[src/rtl/core_pkg.sv]
// Shared definitions for the write-back / trap stage:
// write-back select codes, FSM encoding, cause numbering.
package core_pkg;

  localparam logic [1:0] WRITE_SEL_ALU  = 2'd0;
  localparam logic [1:0] WRITE_SEL_CSR  = 2'd1;
  localparam logic [1:0] WRITE_SEL_LOAD = 2'd2;
  localparam logic [1:0] WRITE_SEL_NPC  = 2'd3;

  typedef enum logic [1:0] {
    ST_RUN       = 2'd0,
    ST_SLEEP     = 2'd1,
    ST_TRAP_WAIT = 2'd2
  } wb_state_e;

  localparam int unsigned EXC_INSN_MISALIGN = 0;
  localparam int unsigned EXC_INSN_FAULT    = 1;
  localparam int unsigned EXC_ILLEGAL       = 2;
  localparam int unsigned EXC_BREAKPOINT    = 3;
  localparam int unsigned EXC_LOAD_MISALIGN = 4;
  localparam int unsigned EXC_LOAD_FAULT    = 5;
  localparam int unsigned EXC_STORE_MISALIGN = 6;
  localparam int unsigned EXC_STORE_FAULT   = 7;
  localparam int unsigned EXC_ECALL_M       = 11;

  // Source i lands on the machine-level cause slots 3, 7, 11, 15.
  function automatic int unsigned IRQ_CAUSE(input int idx);
    return 32'(4 * idx + 3);
  endfunction

endpackage

[src/rtl/irq_priority_enc.sv]
// Fixed-priority interrupt encoder: the highest pending
// index wins and is mapped to its trap cause.
module irq_priority_enc
  import core_pkg::*;
#(
  parameter int NUM_IRQ = 3,
  parameter int CAUSE_W = 5
) (
  input  logic [NUM_IRQ-1:0] pending_i,
  output logic               any_o,
  output logic [CAUSE_W-1:0] cause_o
);

  assign any_o = |pending_i;

  always_comb begin
    cause_o = '0;
    for (int i = 0; i < NUM_IRQ; i++) begin
      if (pending_i[i]) cause_o = CAUSE_W'(IRQ_CAUSE(i));
    end
  end

endmodule

[src/rtl/writeback_trap_unit.sv]
// Final pipeline stage: register write-back commit, trap
// prioritisation with CSR handshake, WFI sleep and instret.
module writeback_trap_unit
  import core_pkg::*;
#(
  parameter int              XLEN     = 32,
  parameter int              REG_AW   = 5,
  parameter int              NUM_IRQ  = 3,
  parameter int              CAUSE_W  = 5,
  parameter int              CNT_W    = 64,
  parameter logic [XLEN-1:0] RESET_PC = '0
) (
  input  logic               clk,
  input  logic               reset,
  input  logic               valid,
  input  logic [XLEN-1:0]    pc,
  input  logic [XLEN-1:0]    next_pc,
  input  logic [XLEN-1:0]    alu_data,
  input  logic [XLEN-1:0]    csr_data,
  input  logic [XLEN-1:0]    load_data,
  input  logic [1:0]         write_select,
  input  logic [REG_AW-1:0]  rd_addr_in,
  input  logic               mret_in,
  input  logic               wfi_in,
  input  logic               exception,
  input  logic [CAUSE_W-1:0] ecause_in,
  input  logic [NUM_IRQ-1:0] irq_pending,
  input  logic               irq_enable,
  input  logic               trap_ready,
  output logic [REG_AW-1:0]  rd_addr_out,
  output logic [XLEN-1:0]    rd_data,
  output logic               mret_out,
  output logic               stall,
  output logic               trap_valid,
  output logic [CAUSE_W-1:0] trap_cause,
  output logic               trap_interrupt,
  output logic [XLEN-1:0]    trap_epc,
  output logic [CNT_W-1:0]   instret
);

  wb_state_e          state_q;
  logic               trap_valid_q;
  logic [CAUSE_W-1:0] trap_cause_q;
  logic               trap_int_q;
  logic [XLEN-1:0]    trap_epc_q;
  logic [CNT_W-1:0]   instret_q;
  logic [XLEN-1:0]    resume_pc_q;

  logic               irq_any;
  logic [CAUSE_W-1:0] irq_cause;
  logic               irq_take;
  logic               in_run;
  logic               trap_now;
  logic               commit;
  logic [XLEN-1:0]    rd_data_d;

  irq_priority_enc #(
    .NUM_IRQ (NUM_IRQ),
    .CAUSE_W (CAUSE_W)
  ) u_irq_enc (
    .pending_i (irq_pending),
    .any_o     (irq_any),
    .cause_o   (irq_cause)
  );

  assign irq_take = irq_enable && irq_any;
  assign in_run   = (state_q == ST_RUN);
  assign trap_now = in_run && (irq_take || (valid && exception));
  assign commit   = in_run && valid && !trap_now;

  always_comb begin
    rd_data_d = alu_data;
    unique case (write_select)
      WRITE_SEL_ALU:  rd_data_d = alu_data;
      WRITE_SEL_CSR:  rd_data_d = csr_data;
      WRITE_SEL_LOAD: rd_data_d = load_data;
      WRITE_SEL_NPC:  rd_data_d = next_pc;
      default:        rd_data_d = alu_data;
    endcase
  end

  assign rd_data     = rd_data_d;
  assign rd_addr_out = commit ? rd_addr_in : '0;
  assign mret_out    = commit && mret_in;
  assign stall       = !in_run;

  assign trap_valid     = trap_valid_q;
  assign trap_cause     = trap_cause_q;
  assign trap_interrupt = trap_int_q;
  assign trap_epc       = trap_epc_q;
  assign instret        = instret_q;

  always_ff @(posedge clk or posedge reset) begin
    if (reset) begin
      state_q      <= ST_RUN;
      trap_valid_q <= 1'b0;
      trap_cause_q <= '0;
      trap_int_q   <= 1'b0;
      trap_epc_q   <= '0;
      instret_q    <= '0;
      resume_pc_q  <= RESET_PC;
    end else begin
      unique case (state_q)
        ST_RUN: begin
          if (trap_now) begin
            trap_valid_q <= 1'b1;
            trap_cause_q <= irq_take ? irq_cause : ecause_in;
            trap_int_q   <= irq_take;
            trap_epc_q   <= valid ? pc : resume_pc_q;
            state_q      <= ST_TRAP_WAIT;
          end else if (commit) begin
            instret_q   <= instret_q + CNT_W'(1);
            resume_pc_q <= next_pc;
            if (wfi_in) state_q <= ST_SLEEP;
          end
        end
        ST_SLEEP: begin
          // Masked-off interrupts still wake the core.
          if (irq_any) begin
            if (irq_enable) begin
              trap_valid_q <= 1'b1;
              trap_cause_q <= irq_cause;
              trap_int_q   <= 1'b1;
              trap_epc_q   <= resume_pc_q;
              state_q      <= ST_TRAP_WAIT;
            end else begin
              state_q <= ST_RUN;
            end
          end
        end
        ST_TRAP_WAIT: begin
          if (trap_ready) begin
            trap_valid_q <= 1'b0;
            state_q      <= ST_RUN;
          end
        end
        default: state_q <= ST_RUN;
      endcase
    end
  end

endmodule

[config.mk]
export PLATFORM = asap7
export DESIGN_NAME = writeback_trap_unit
export DESIGN_NICKNAME = d
export VERILOG_FILES = /design/src/rtl/core_pkg.sv /design/src/rtl/irq_priority_enc.sv /design/src/rtl/writeback_trap_unit.sv
export SDC_FILE = /design/constraint.sdc
export NUM_CORES = 1
export LEC_CHECK = 0
export BUFFER_PORTS_ARGS = -buffer_cell BUFx2_ASAP7_75t_R
export CORE_ASPECT_RATIO = 2
export CORE_MARGIN = 1.5
export CORE_UTILIZATION = 57
export CORNER = WC
export DETAILED_ROUTE_END_ITERATION = 12
export GPL_ROUTABILITY_DRIVEN = 0
export PLACE_DENSITY_LB_ADDON = 0.2
export SYNTH_ARGS = -nofsm -noshare
export SYNTH_HDL_FRONTEND = slang
export SYNTH_SLANG_ARGS = --single-unit
[constraint.sdc]
# times in ps, capacitances in fF
create_clock -name clk -period 1390 [get_ports clk]
set_input_delay 139 -clock clk [delete_from_list [all_inputs] [get_ports clk]]
set_output_delay 139 -clock clk [all_outputs]
set_load 1 [all_outputs]
Yosys cells after proc, flatten, opt, wreduce, memory -nomap -nowiden --
Index checks and enable logic that the tools add are counted.
Operators by class: add/sub/neg operators 1, multiply operators 0, divide/modulo/power cells 0, order comparisons 0, equal/unequal tests 11, shift-type cells 0, multiplexer cells 29, bitwise logic cells 1, reduce and logical (&&, ||, !) cells 18
Operators by type and width (count):
- $mux W32 | 4
- $pmux W32 S4 | 1
- $add A64 B1 Y64 const B | 1
- $pmux W32 S2 | 1
- $mux W5 | 5
- $mux W2 | 7
- $pmux W5 S2 | 1
- $reduce_and A4 Y1 | 2
- $eq A2 B2 Y1 const B | 3
- $logic_and A1 B1 Y1 | 6
- $ne A2 B2 Y1 const B | 3
- $pmux W2 S3 | 1
- $mux W1 | 5
- $reduce_and A5 Y1 | 1
- $eq A2 B1 Y1 const B | 2
- $logic_not A2 Y1 | 2
- $mux W4 | 1
- $mux W3 | 1
- $ne A3 B1 Y1 const B | 1
- $ne A3 B2 Y1 const B | 1
- $pmux W1 S3 | 1
- $reduce_and A3 Y1 | 1
- $reduce_bool A3 Y1 | 1
- $reduce_or A3 Y1 | 1
- 6 further kinds | 7
Storage, ports and cells: flip-flop bits (word level) 137, latch bits 0, memory bits (writable) 0, bits in read-only memories 0, input port bits 183, output and inout port bits 142, word-level logic and storage cells 67, memories 0

Logic depth before layout (Yosys ltp) --
Gate-level depths: netlist (run 1).
depth in word-level cells 9, gate-level depth with buffers 8

By module --
Synthesis (run 1) repeated with hierarchy kept, for this count alone.
Second synthesis, totals: cells, all modules 921, area total of the unflattened synthesis 122.282 sq um
By module, submodules not included:
- writeback_trap_unit | instances 1, cells an instance 913, area each 121.728 sq um, sequential area each 51.934 sq um
- irq_priority_enc | instances 1, cells an instance 8, area each 0.554 sq um, sequential area each 0.000 sq um

Worst setup path after synthesis (run 1) --
No wires, ideal clock.
kind input to output, from input port write_select[1], to output port rd_data[10], arrival 382.8 ps, path slack 868.2 ps, stages 6, cell sequence BUFx2 -> BUFx2 -> INVx1 -> BUFx2 -> AO21x1 -> OA21x2
On the way: longest elaborated chain between the ends 2, elaborated cells between the ends (all ways) 5, those cells by class 3 x eq/ne; 1 x mux; 1 x reduce/logical
RTL lines:
- from (decl) | line writeback_trap_unit.sv:21 | input logic [1:0] write_select,
- $eq A2 B2 Y1 (tied with other cells) | line writeback_trap_unit.sv:73 | unique case (write_select)
- $pmux W32 S4 * | line writeback_trap_unit.sv:73
- to (decl) | line writeback_trap_unit.sv:31 | output logic [XLEN-1:0] rd_data,
Mark *: on every way between the ends. The rest lies on a longest branch, timed or not.

Worst setup path after layout (run 1) --
from input port write_select[1], to output port rd_data[15]
Same word-level chain as after synthesis.

==> flow_summary.ini, run 1 <==
[die]
ios = 325
placementRows = 76
die_x_um = 13.4
die_y_um = 23.8
start_util_pct = 58.0
core_um2 = 213
die-area_um2 = 319

[drt]
drt_first_pass_iters = 4
drt-total-wl_um = 3180
vias = 9813
drt_iter0_drc = 184
vias_per_cell = 6.42
route.antenna.remaining_nets = 0
wl_per_cell_um = 2.08
drc = 0

[synth]
syn_inst = 928
synth_cell_types = 33
mappedNetlistArea_um2 = 123
async_flop_share_pct = 100
yosys.area.top_type = DFFASRHQNx1
yosysSeqAreaShare_pct = 42.1
synth_warnings = 1
synth_top_area_share_pct = 42.1
synth.most_common_cell = INVx1
ys.flop_type = DFFASRHQNx1
yosys-top-cells-count = 176 x INVx1, 137 x DFFASRHQNx1, 101 x NAND2x1, 67 x OA211x2, 66 x OA21x2
syn-mean-instance-area_um2 = 0.133
ys_top_cells_by_area = DFFASRHQNx1 42%, NAND2x1 7.2%, OA211x2 6.3%, INVx1 6.2%, OA21x2 5.5%
synth-seq-cells = 137

[setup_path]
worstPathRequired_ps = 1251
cp_max_fo = 52
crit_type = input port to output port
critPathLaunchType = input port
setup.worst_path.end_class = output port
arrival_ps = 571

[placed_design]
port_buffers = 324
place_hpwl_um = 2640
placed_area_um2 = 154

[clock_network]
cts.sinks = 137
holdBufCountCts = 0
clk_pin_slew_worst_paths_ps = 22
cts.path.max_buffers = 2
clk_latency_ps = 124
htreeDepth = 4
tritoncts = built
numCtsBuffers = 17
cts_resized = 0
root_buffer = BUFx4
postCtsSetupBuffers = 0

[power_and_ir_drop]
leakagePower_nw = 1570
p_switching_mw = 0.0917
p_seq_share_pct = 40.4
power_density_mw_per_mm2 = 1950
pwr-share-clk_pct = 29.9
max-vdd-ir-drop_mv = 1.20
internal_power_mw = 0.219
swShare_pct = 29.4
pwr-share-comb_pct = 29.7

[sta]
fmax_ghz = 1.41
rsz0062_at_grt = no
timing.final.hold_violations = 0
worst_pin_slew_ps = 256
worst_clock_skew_ps = 7.52
finalSetupViolCount = 0
min_period_ps = 710
drv_slew = 0
min_period_over_period_pct = 51.1
finalSetupTns_ps = 0
slew_headroom_pct = 20.0

[global_route]
grt_overflow = 0
grt_pass1_vias = 9437
grt_usage_pct = 11.9
grt_pass1_wl_um = 4850
grt_max_degree = 101

[final_layout]
drive_above_1_share_pct = 44.1
n_fill_cell = 1111
finalInstanceArea_um2 = 160
antenna-diode-count = 0
nNetsFinal = 1547
area_delta_synth_final_pct = 29.3

[run_status]
outcome = completed

[flow_run]
drv_cap = 0

[min_path]
hold_path.class = input port to async pin
-- metal layers --
metal  vias to the layer above  GRT usage [%]  routed length, um
M7                           -              0                  0
M1                        3759              -                  -
M5                           2           6.31                256
M4                         187           7.34                477
M2                        5104           20.3                873
M3                         761           24.9               1570
M6                           0              0                  0
-- cells in the final DEF (no fill, tap or decap), types with 2 or more instances in the layout --
cell / Yosys / layout
OA211x2: 67 / 67
AND3x1: 7 / 7
NAND2x1: 101 / 101
OR5x1: 16 / 16
OR4x1: 40 / 40
NOR2x1: 13 / 13
AO21x1: 39 / 39
AOI21x1: 33 / 33
NOR3x1: 3 / 3
OA21x2: 66 / 66
INVx1: 176 / 174
AO32x1: 2 / 2
BUFx2: 44 / 332
OAI21x1: 4 / 4
BUFx10: 0 / 22
XNOR2x1: 19 / 19
AND2x2: 45 / 45
OR3x2: 2 / 2
INVx4: 0 / 3
OR2x2: 13 / 13
XNOR2x2: 41 / 41
BUFx3: 3 / 2
DFFASRHQNx1: 137 / 137
OR3x1: 42 / 42
OR5x2: 3 / 3
TIEHIx1: 1 / 137
OR4x2: 2 / 2
-- metrics by stage --
step           power [mW]  std cells  worst slack, ps  hold slack [ps]  utilization, %
3_3_place_gp        0.220       1497              683             83.5            72.5
5_1_grt             0.323       1529              653             39.7            75.1
2_1_floorplan       0.189       1064              598             80.0               -
3_5_place_dp        0.221       1497              682             83.9            72.5
4_1_cts             0.314       1529              680             42.6            75.1
6_report            0.312       1529              680             44.2            75.1
-- cell type report --
type / instances / area, um2 / share of cell area (%)
clock buffer: 29 / 5.13 / 3.21
clock inverter: 3 / 0.248 / 0.155
inverter: 176 / 7.76 / 4.86
multi-input combinational: 564 / 59.9 / 37.5
sequential: 137 / 51.9 / 32.5
tap: 152 / 4.43 / 2.78
tie: 137 / 5.99 / 3.75
timing repair buffer: 331 / 24.3 / 15.2
-- cell families (layout without fill, tap and decap cells) --
kind of cell / after synthesis / after routing / synth area share (%)
DFF: 137 / 137 / 42.1
other: 1 / 137 / 0.0354
buffers and inverters: 226 / 539 / 9.38
xor gates and xnor gates: 60 / 60 / 8.02
AOI/OAI and AO/OA: 213 / 213 / 18.6
and+or+nand+nor: 291 / 291 / 22.0
-- worst max-delay path, stage by stage --
cell,delay (ps)
BUFx3,85
BUFx2,166
NAND2x1,30
OA211x2,64
INVx1,15
OA21x2,31
BUFx2,28
-- path summary, 6_finish.rpt --
path / startpoint / to / slack, ps / cells after the start
worst min-delay path: reset / instret[1]$_DFFE_PP0P_ / 44 / 2
max in group asynchronous: reset / instret[59]$_DFFE_PP0P_ / 1136 / 3
worst max register to register: state_q[1]$_DFFE_PP0P_ / instret[44]$_DFFE_PP0P_ / 811 / 5
worst max-delay path: write_select[1] / rd_data[15] / 680 / 7
min in group clk: trap_ready / state_q[1]$_DFFE_PP0P_ / 48 / 3
worst min register to register: trap_epc[1]$_DFFE_PP0P_ / trap_epc[1]$_DFFE_PP0P_ / 84 / 1
-- registers in the layout, indices dropped and copies added (netlist names) --
| register | count |
|---|---|
| instret | 64 |
| resume_pc_q | 32 |
| state_q | 2 |
| trap_cause | 5 |
| trap_epc | 32 |
| trap_interrupt | 1 |
| trap_valid | 1 |
-- power groups by stage --
stage / Sequential (mW) / Clock, mW / Combinational (mW)
after floorplan: 0.125 / 0 / 0.0633
after global placement: 0.127 / 0 / 0.0923
after detailed placement: 0.128 / 0 / 0.0933
after CTS: 0.126 / 0.0938 / 0.0936
after global routing: 0.128 / 0.0968 / 0.0983
final: 0.126 / 0.0932 / 0.0926
Note: power is estimated with default switching activity, not from simulation.
==> inputs of run 2 (changes only) <==
--- a/config.mk
+++ b/config.mk
@@ -8,7 +8,7 @@
 export BUFFER_PORTS_ARGS = -buffer_cell BUFx2_ASAP7_75t_R
 export CORE_ASPECT_RATIO = 2
 export CORE_MARGIN = 1.5
-export CORE_UTILIZATION = 57
+export CORE_UTILIZATION = 53
 export CORNER = WC
 export DETAILED_ROUTE_END_ITERATION = 12
 export GPL_ROUTABILITY_DRIVEN = 0
==> constraint.sdc (replaced) <==
# times in ps, capacitances in fF
create_clock -name clk -period 719 [get_ports clk]
set_input_delay 71.9 -clock clk [delete_from_list [all_inputs] [get_ports clk]]
set_output_delay 71.9 -clock clk [all_outputs]
set_load 1 [all_outputs]
==> flow_summary.ini, run 2 (synthesized netlist as in run 1, its figures left out) <==
[run_status]
outcome = completed

[sta]
worst_pin_slew_ps = 308
slew_headroom_pct = 3.62
drv_slew = 0
min_period_ps = 545
rsz0062_at_grt = no
finalSetupTns_ps = 0
worst_clock_skew_ps = 10.6
min_period_over_period_pct = 75.8
fmax_ghz = 1.84
timing.final.hold_violations = 0
finalSetupViolCount = 0

[final_layout]
utilization_pct = 71.8
largest_reg_flops = 64
nNetsFinal = 1583
n_fill_cell = 1198
area_delta_synth_final_pct = 33.3
multiInputGateArea_um2 = 59.9
finalInstanceArea_um2 = 165
antenna-diode-count = 0
ff_latch_area_um2 = 51.9
layout_commonest_cell = BUFx2
final_cells = 1571
final_cell_mix = 361 x BUFx2, 174 x INVx1, 137 x DFFASRHQNx1, 137 x TIEHIx1, 101 x NAND2x1
drive_above_1_share_pct = 45.5

[global_route]
grt_overflow = 0
grt_max_degree = 91
grt_pass1_vias = 9362
grt_pass1_wl_um = 4910
grt_usage_pct = 11.2

[setup_path]
crit_slowest_cell = DFFASRHQNx1
slowest_delay_ps = 139
critPathLaunchType = flip-flop
cp_max_fo = 14
setup.worst_path.end_class = flip-flop
worstPathRequired_ps = 797
arrival_ps = 623
crit_type = flip-flop to flip-flop
crit_chain = NAND2x2, OR4x1, OR3x2, OR4x2, XNOR2x2

[placed_design]
place_hpwl_um = 2630
port_buffers = 324
placed_area_um2 = 155
dp_cells = 1504

[clock_network]
holdBufCountCts = 35
htreeDepth = 4
cts.path.max_buffers = 2
tritoncts = built
numCtsBuffers = 17
clk_pin_slew_worst_paths_ps = 18
root_buffer = BUFx8
cts.sinks = 137
cts_resized = 0
clk_latency_ps = 114
postCtsSetupBuffers = 0

[power_and_ir_drop]
power_density_mw_per_mm2 = 4020
p_total_mw = 0.662
max-vdd-ir-drop_mv = 2.57
leakagePower_nw = 1660

[drt]
wl_per_cell_um = 2.05
route.antenna.remaining_nets = 0
vias_per_cell = 6.42
vias = 10100
drt_first_pass_iters = 4
drt_iter0_drc = 169
drt-total-wl_um = 3220
drc = 0

[die]
start_util_pct = 53.9
die-area_um2 = 339
die_y_um = 24.6
core_um2 = 229
placementRows = 79
die_x_um = 13.8
ios = 325

[min_path]
hold_path.class = input port to flip-flop

[flow_run]
drv_cap = 0
-- run 2: changes by cell type in the layout (fill, tap and decap cells not counted) --
cell and delta:
BUFx2 +29, BUFx5 +2, BUFx16f +16, BUFx4 -1, INVx3 +3, BUFx10 -17
INVx4 +1, INVx5 +1, BUFx8 +2
-- run 2: critical path: cells and delay by family (launching register included) --
family | cells | cell delay (ps)
simple gates | 4 | 319
flops | 1 | 139
xor+xnor | 1 | 45
-- run 2: layer usage --
metal / global-route usage (%) / up-vias / routed length, um
M1: - / 3830 / -
M3: 23.5 / 771 / 1620
M7: 0 / - / 0
M2: 19.5 / 5311 / 922
M4: 7.42 / 174 / 488
M6: 0 / 0 / 0
M5: 4.73 / 2 / 191
-- run 2: worst paths after layout --
kind / startpoint / depth (start not counted) / slack [ps] / end
worst max-delay path: state_q[1]$_DFFE_PP0P_ / 5 / 174 / instret[44]$_DFFE_PP0P_
worst min register to register: trap_epc[5]$_DFFE_PP0P_ / 1 / 83 / trap_epc[5]$_DFFE_PP0P_
worst min-delay path: exception / 3 / 8 / state_q[0]$_DFFE_PP0P_
min in group asynchronous: reset / 3 / 12 / instret[41]$_DFFE_PP0P_
worst max register to register: state_q[1]$_DFFE_PP0P_ / 5 / 174 / instret[44]$_DFFE_PP0P_
max in group asynchronous: reset / 4 / 492 / instret[24]$_DFFE_PP0P_
-- run 2: area by class of cell --
type	instances	share of cell area, %
Clock buffer	24	4.06
Clock inverter	8	0.390
Inverter	176	4.72
Multi-Input combinational cell	564	36.4
Sequential cell	137	31.6
Tap cell	158	2.80
Tie cell	137	3.64
Timing Repair Buffer	367	16.4
-- run 2: where the power goes --
| part | switching [mW] | internal, mW |
|---|---|---|
| Combinational | 0.0802 | 0.0992 |
| Sequential | 0.0318 | 0.212 |
| Clock | 0.0789 | 0.158 |
| Total | 0.191 | 0.469 |
-- run 2: through the flow --
step / hold slack, ps / setup WS [ps]
final: 8.43 / 174
after global routing: 3.72 / 152
after CTS: 3.13 / 173
after detailed placement: 84.0 / 184
after global placement: 83.6 / 190
after floorplan: 80.0 / 233
==> inputs of run 3 (changes only) <==
==> constraint.sdc (replaced) <==
# times in ps, capacitances in fF
create_clock -name clk -period 556 [get_ports clk]
set_input_delay 55.6 -clock clk [delete_from_list [all_inputs] [get_ports clk]]
set_output_delay 55.6 -clock clk [all_outputs]
set_load 1 [all_outputs]
==> flow_summary.ini, run 3 (synthesized netlist as in run 1, its figures left out) <==
[sta]
rsz0062_at_grt = no
slew_headroom_pct = 20.6
timing.final.hold_violations = 0
worst_pin_slew_ps = 254
finalSetupViolCount = 0
drv_slew = 0
finalSetupTns_ps = 0
min_period_over_period_pct = 93.9
min_period_ps = 522
fmax_ghz = 1.92
worst_clock_skew_ps = 11.4

[final_layout]
largest_reg_flops = 64
layout_commonest_cell = BUFx2
antenna-diode-count = 0
area_delta_synth_final_pct = 34.7
nNetsFinal = 1604
final_cells = 1591
drive_above_1_share_pct = 46.3
final_cell_mix = 378 x BUFx2, 174 x INVx1, 137 x DFFASRHQNx1, 137 x TIEHIx1, 101 x NAND2x1

[clock_network]
numCtsBuffers = 17
cts_resized = 0
clk_latency_ps = 115
htreeDepth = 4
clk_pin_slew_worst_paths_ps = 17
root_buffer = BUFx8
cts.path.max_buffers = 2
cts.sinks = 137
tritoncts = built

[drt]
vias = 10100
drc = 0
drt_first_pass_iters = 4
drt_iter0_drc = 226
vias_per_cell = 6.36
wl_per_cell_um = 2.04
route.antenna.remaining_nets = 0
drt-total-wl_um = 3240

[global_route]
grt_pass1_vias = 9541
grt_overflow = 0
grt_max_degree = 80
grt_pass1_wl_um = 5010
grt_usage_pct = 11.4

[min_path]
hold_path.class = input port to flip-flop

[die]
die-area_um2 = 339
ios = 325
die_y_um = 24.6
start_util_pct = 53.9
die_x_um = 13.8
placementRows = 79
core_um2 = 229

[placed_design]
port_buffers = 324
dp_cells = 1522
place_hpwl_um = 2690

[power_and_ir_drop]
max-vdd-ir-drop_mv = 3.99
power_density_mw_per_mm2 = 5160
leakagePower_nw = 1690

[setup_path]
arrival_ps = 466
cp_max_fo = 8
setup.worst_path.end_class = output port
worstPathRequired_ps = 500
crit_type = flip-flop to output port
r2r_slack_ps = 39
critPathLaunchType = flip-flop

[run_status]
outcome = completed

[flow_run]
drv_cap = 0
run 3: cell count changes in the layout (fill, tap and decap cells not counted):
cell	previous run	this run
BUFx5	3	6
BUFx6f	1	2
BUFx8	3	6
BUFx2	361	378
BUFx10	5	4
BUFx3	2	3
INVx4	4	0
run 3: area by class of cell:
class | instances | area, um2
clock inverter | 4 | 0.292
sequential | 137 | 51.9
tap | 158 | 4.61
timing repair buffer | 388 | 28.7
inverter | 176 | 7.77
fill | 1200 | 62.9
multi-input combinational | 564 | 59.9
clock buffer | 27 | 7.07
tie | 137 | 5.99
run 3: routing by layer:
layer	vias up	global-route usage, %	wire, um
M2	5283	20.0	927
M4	163	7.24	481
M1	3870	-	-
M3	799	24.0	1630
M7	-	0	0
M6	0	0	0
M5	0	4.85	197
run 3: per-stage QoR:
step / worst slack, ps / hold WS [ps] / util (%) / power (mW) / cell area (um2)
2_1_floorplan: 69.9 / 66.5 / - / 0.469 / 129
3_3_place_gp: 50.5 / 83.2 / 68.1 / 0.549 / 156
3_5_place_dp: 44.1 / 83.7 / 68.1 / 0.551 / 156
4_1_cts: 28.6 / 0.285 / 72.6 / 0.863 / 166
5_1_grt: 12.9 / 0.772 / 72.6 / 0.888 / 166
6_report: 34.1 / 3.33 / 72.6 / 0.858 / 166
run 3: critical path, cell delays in order, from the launching register on:
cell,delay [ps]
DFFASRHQNx1,105
BUFx2,58
NAND3x1,28
AOI211x1,34
BUFx2,62
AND2x2,37
BUFx2,30
run 3: what timing repair did:
item	in CTS	in global routing
setup buffers	0	0
setup endpoints to repair	0	0
endpoints found under the hold margin	49	0
hold buffers	38	0
run 3: final timing paths:
check                                           endpoint                   start  cells past startpoint
worst min register to register    trap_valid$_DFFE_PP0P_  trap_valid$_DFFE_PP0P_                      1
worst max-delay path                      rd_addr_out[1]  state_q[1]$_DFFE_PP0P_                      6
worst min-delay path            trap_epc[12]$_DFFE_PP0P_                  pc[12]                      4
max in group asynchronous        instret[17]$_DFFE_PP0P_                   reset                      4
min in group asynchronous       trap_epc[10]$_DFFE_PP0P_                   reset                      3
worst max register to register   instret[44]$_DFFE_PP0P_  instret[2]$_DFFE_PP0P_                      5
run 3: where the power goes:
group / switching, mW / leakage (nW) / internal, mW
clock network: 0.0960 / 155 / 0.211
logic: 0.107 / 1200 / 0.130
registers: 0.0386 / 342 / 0.274
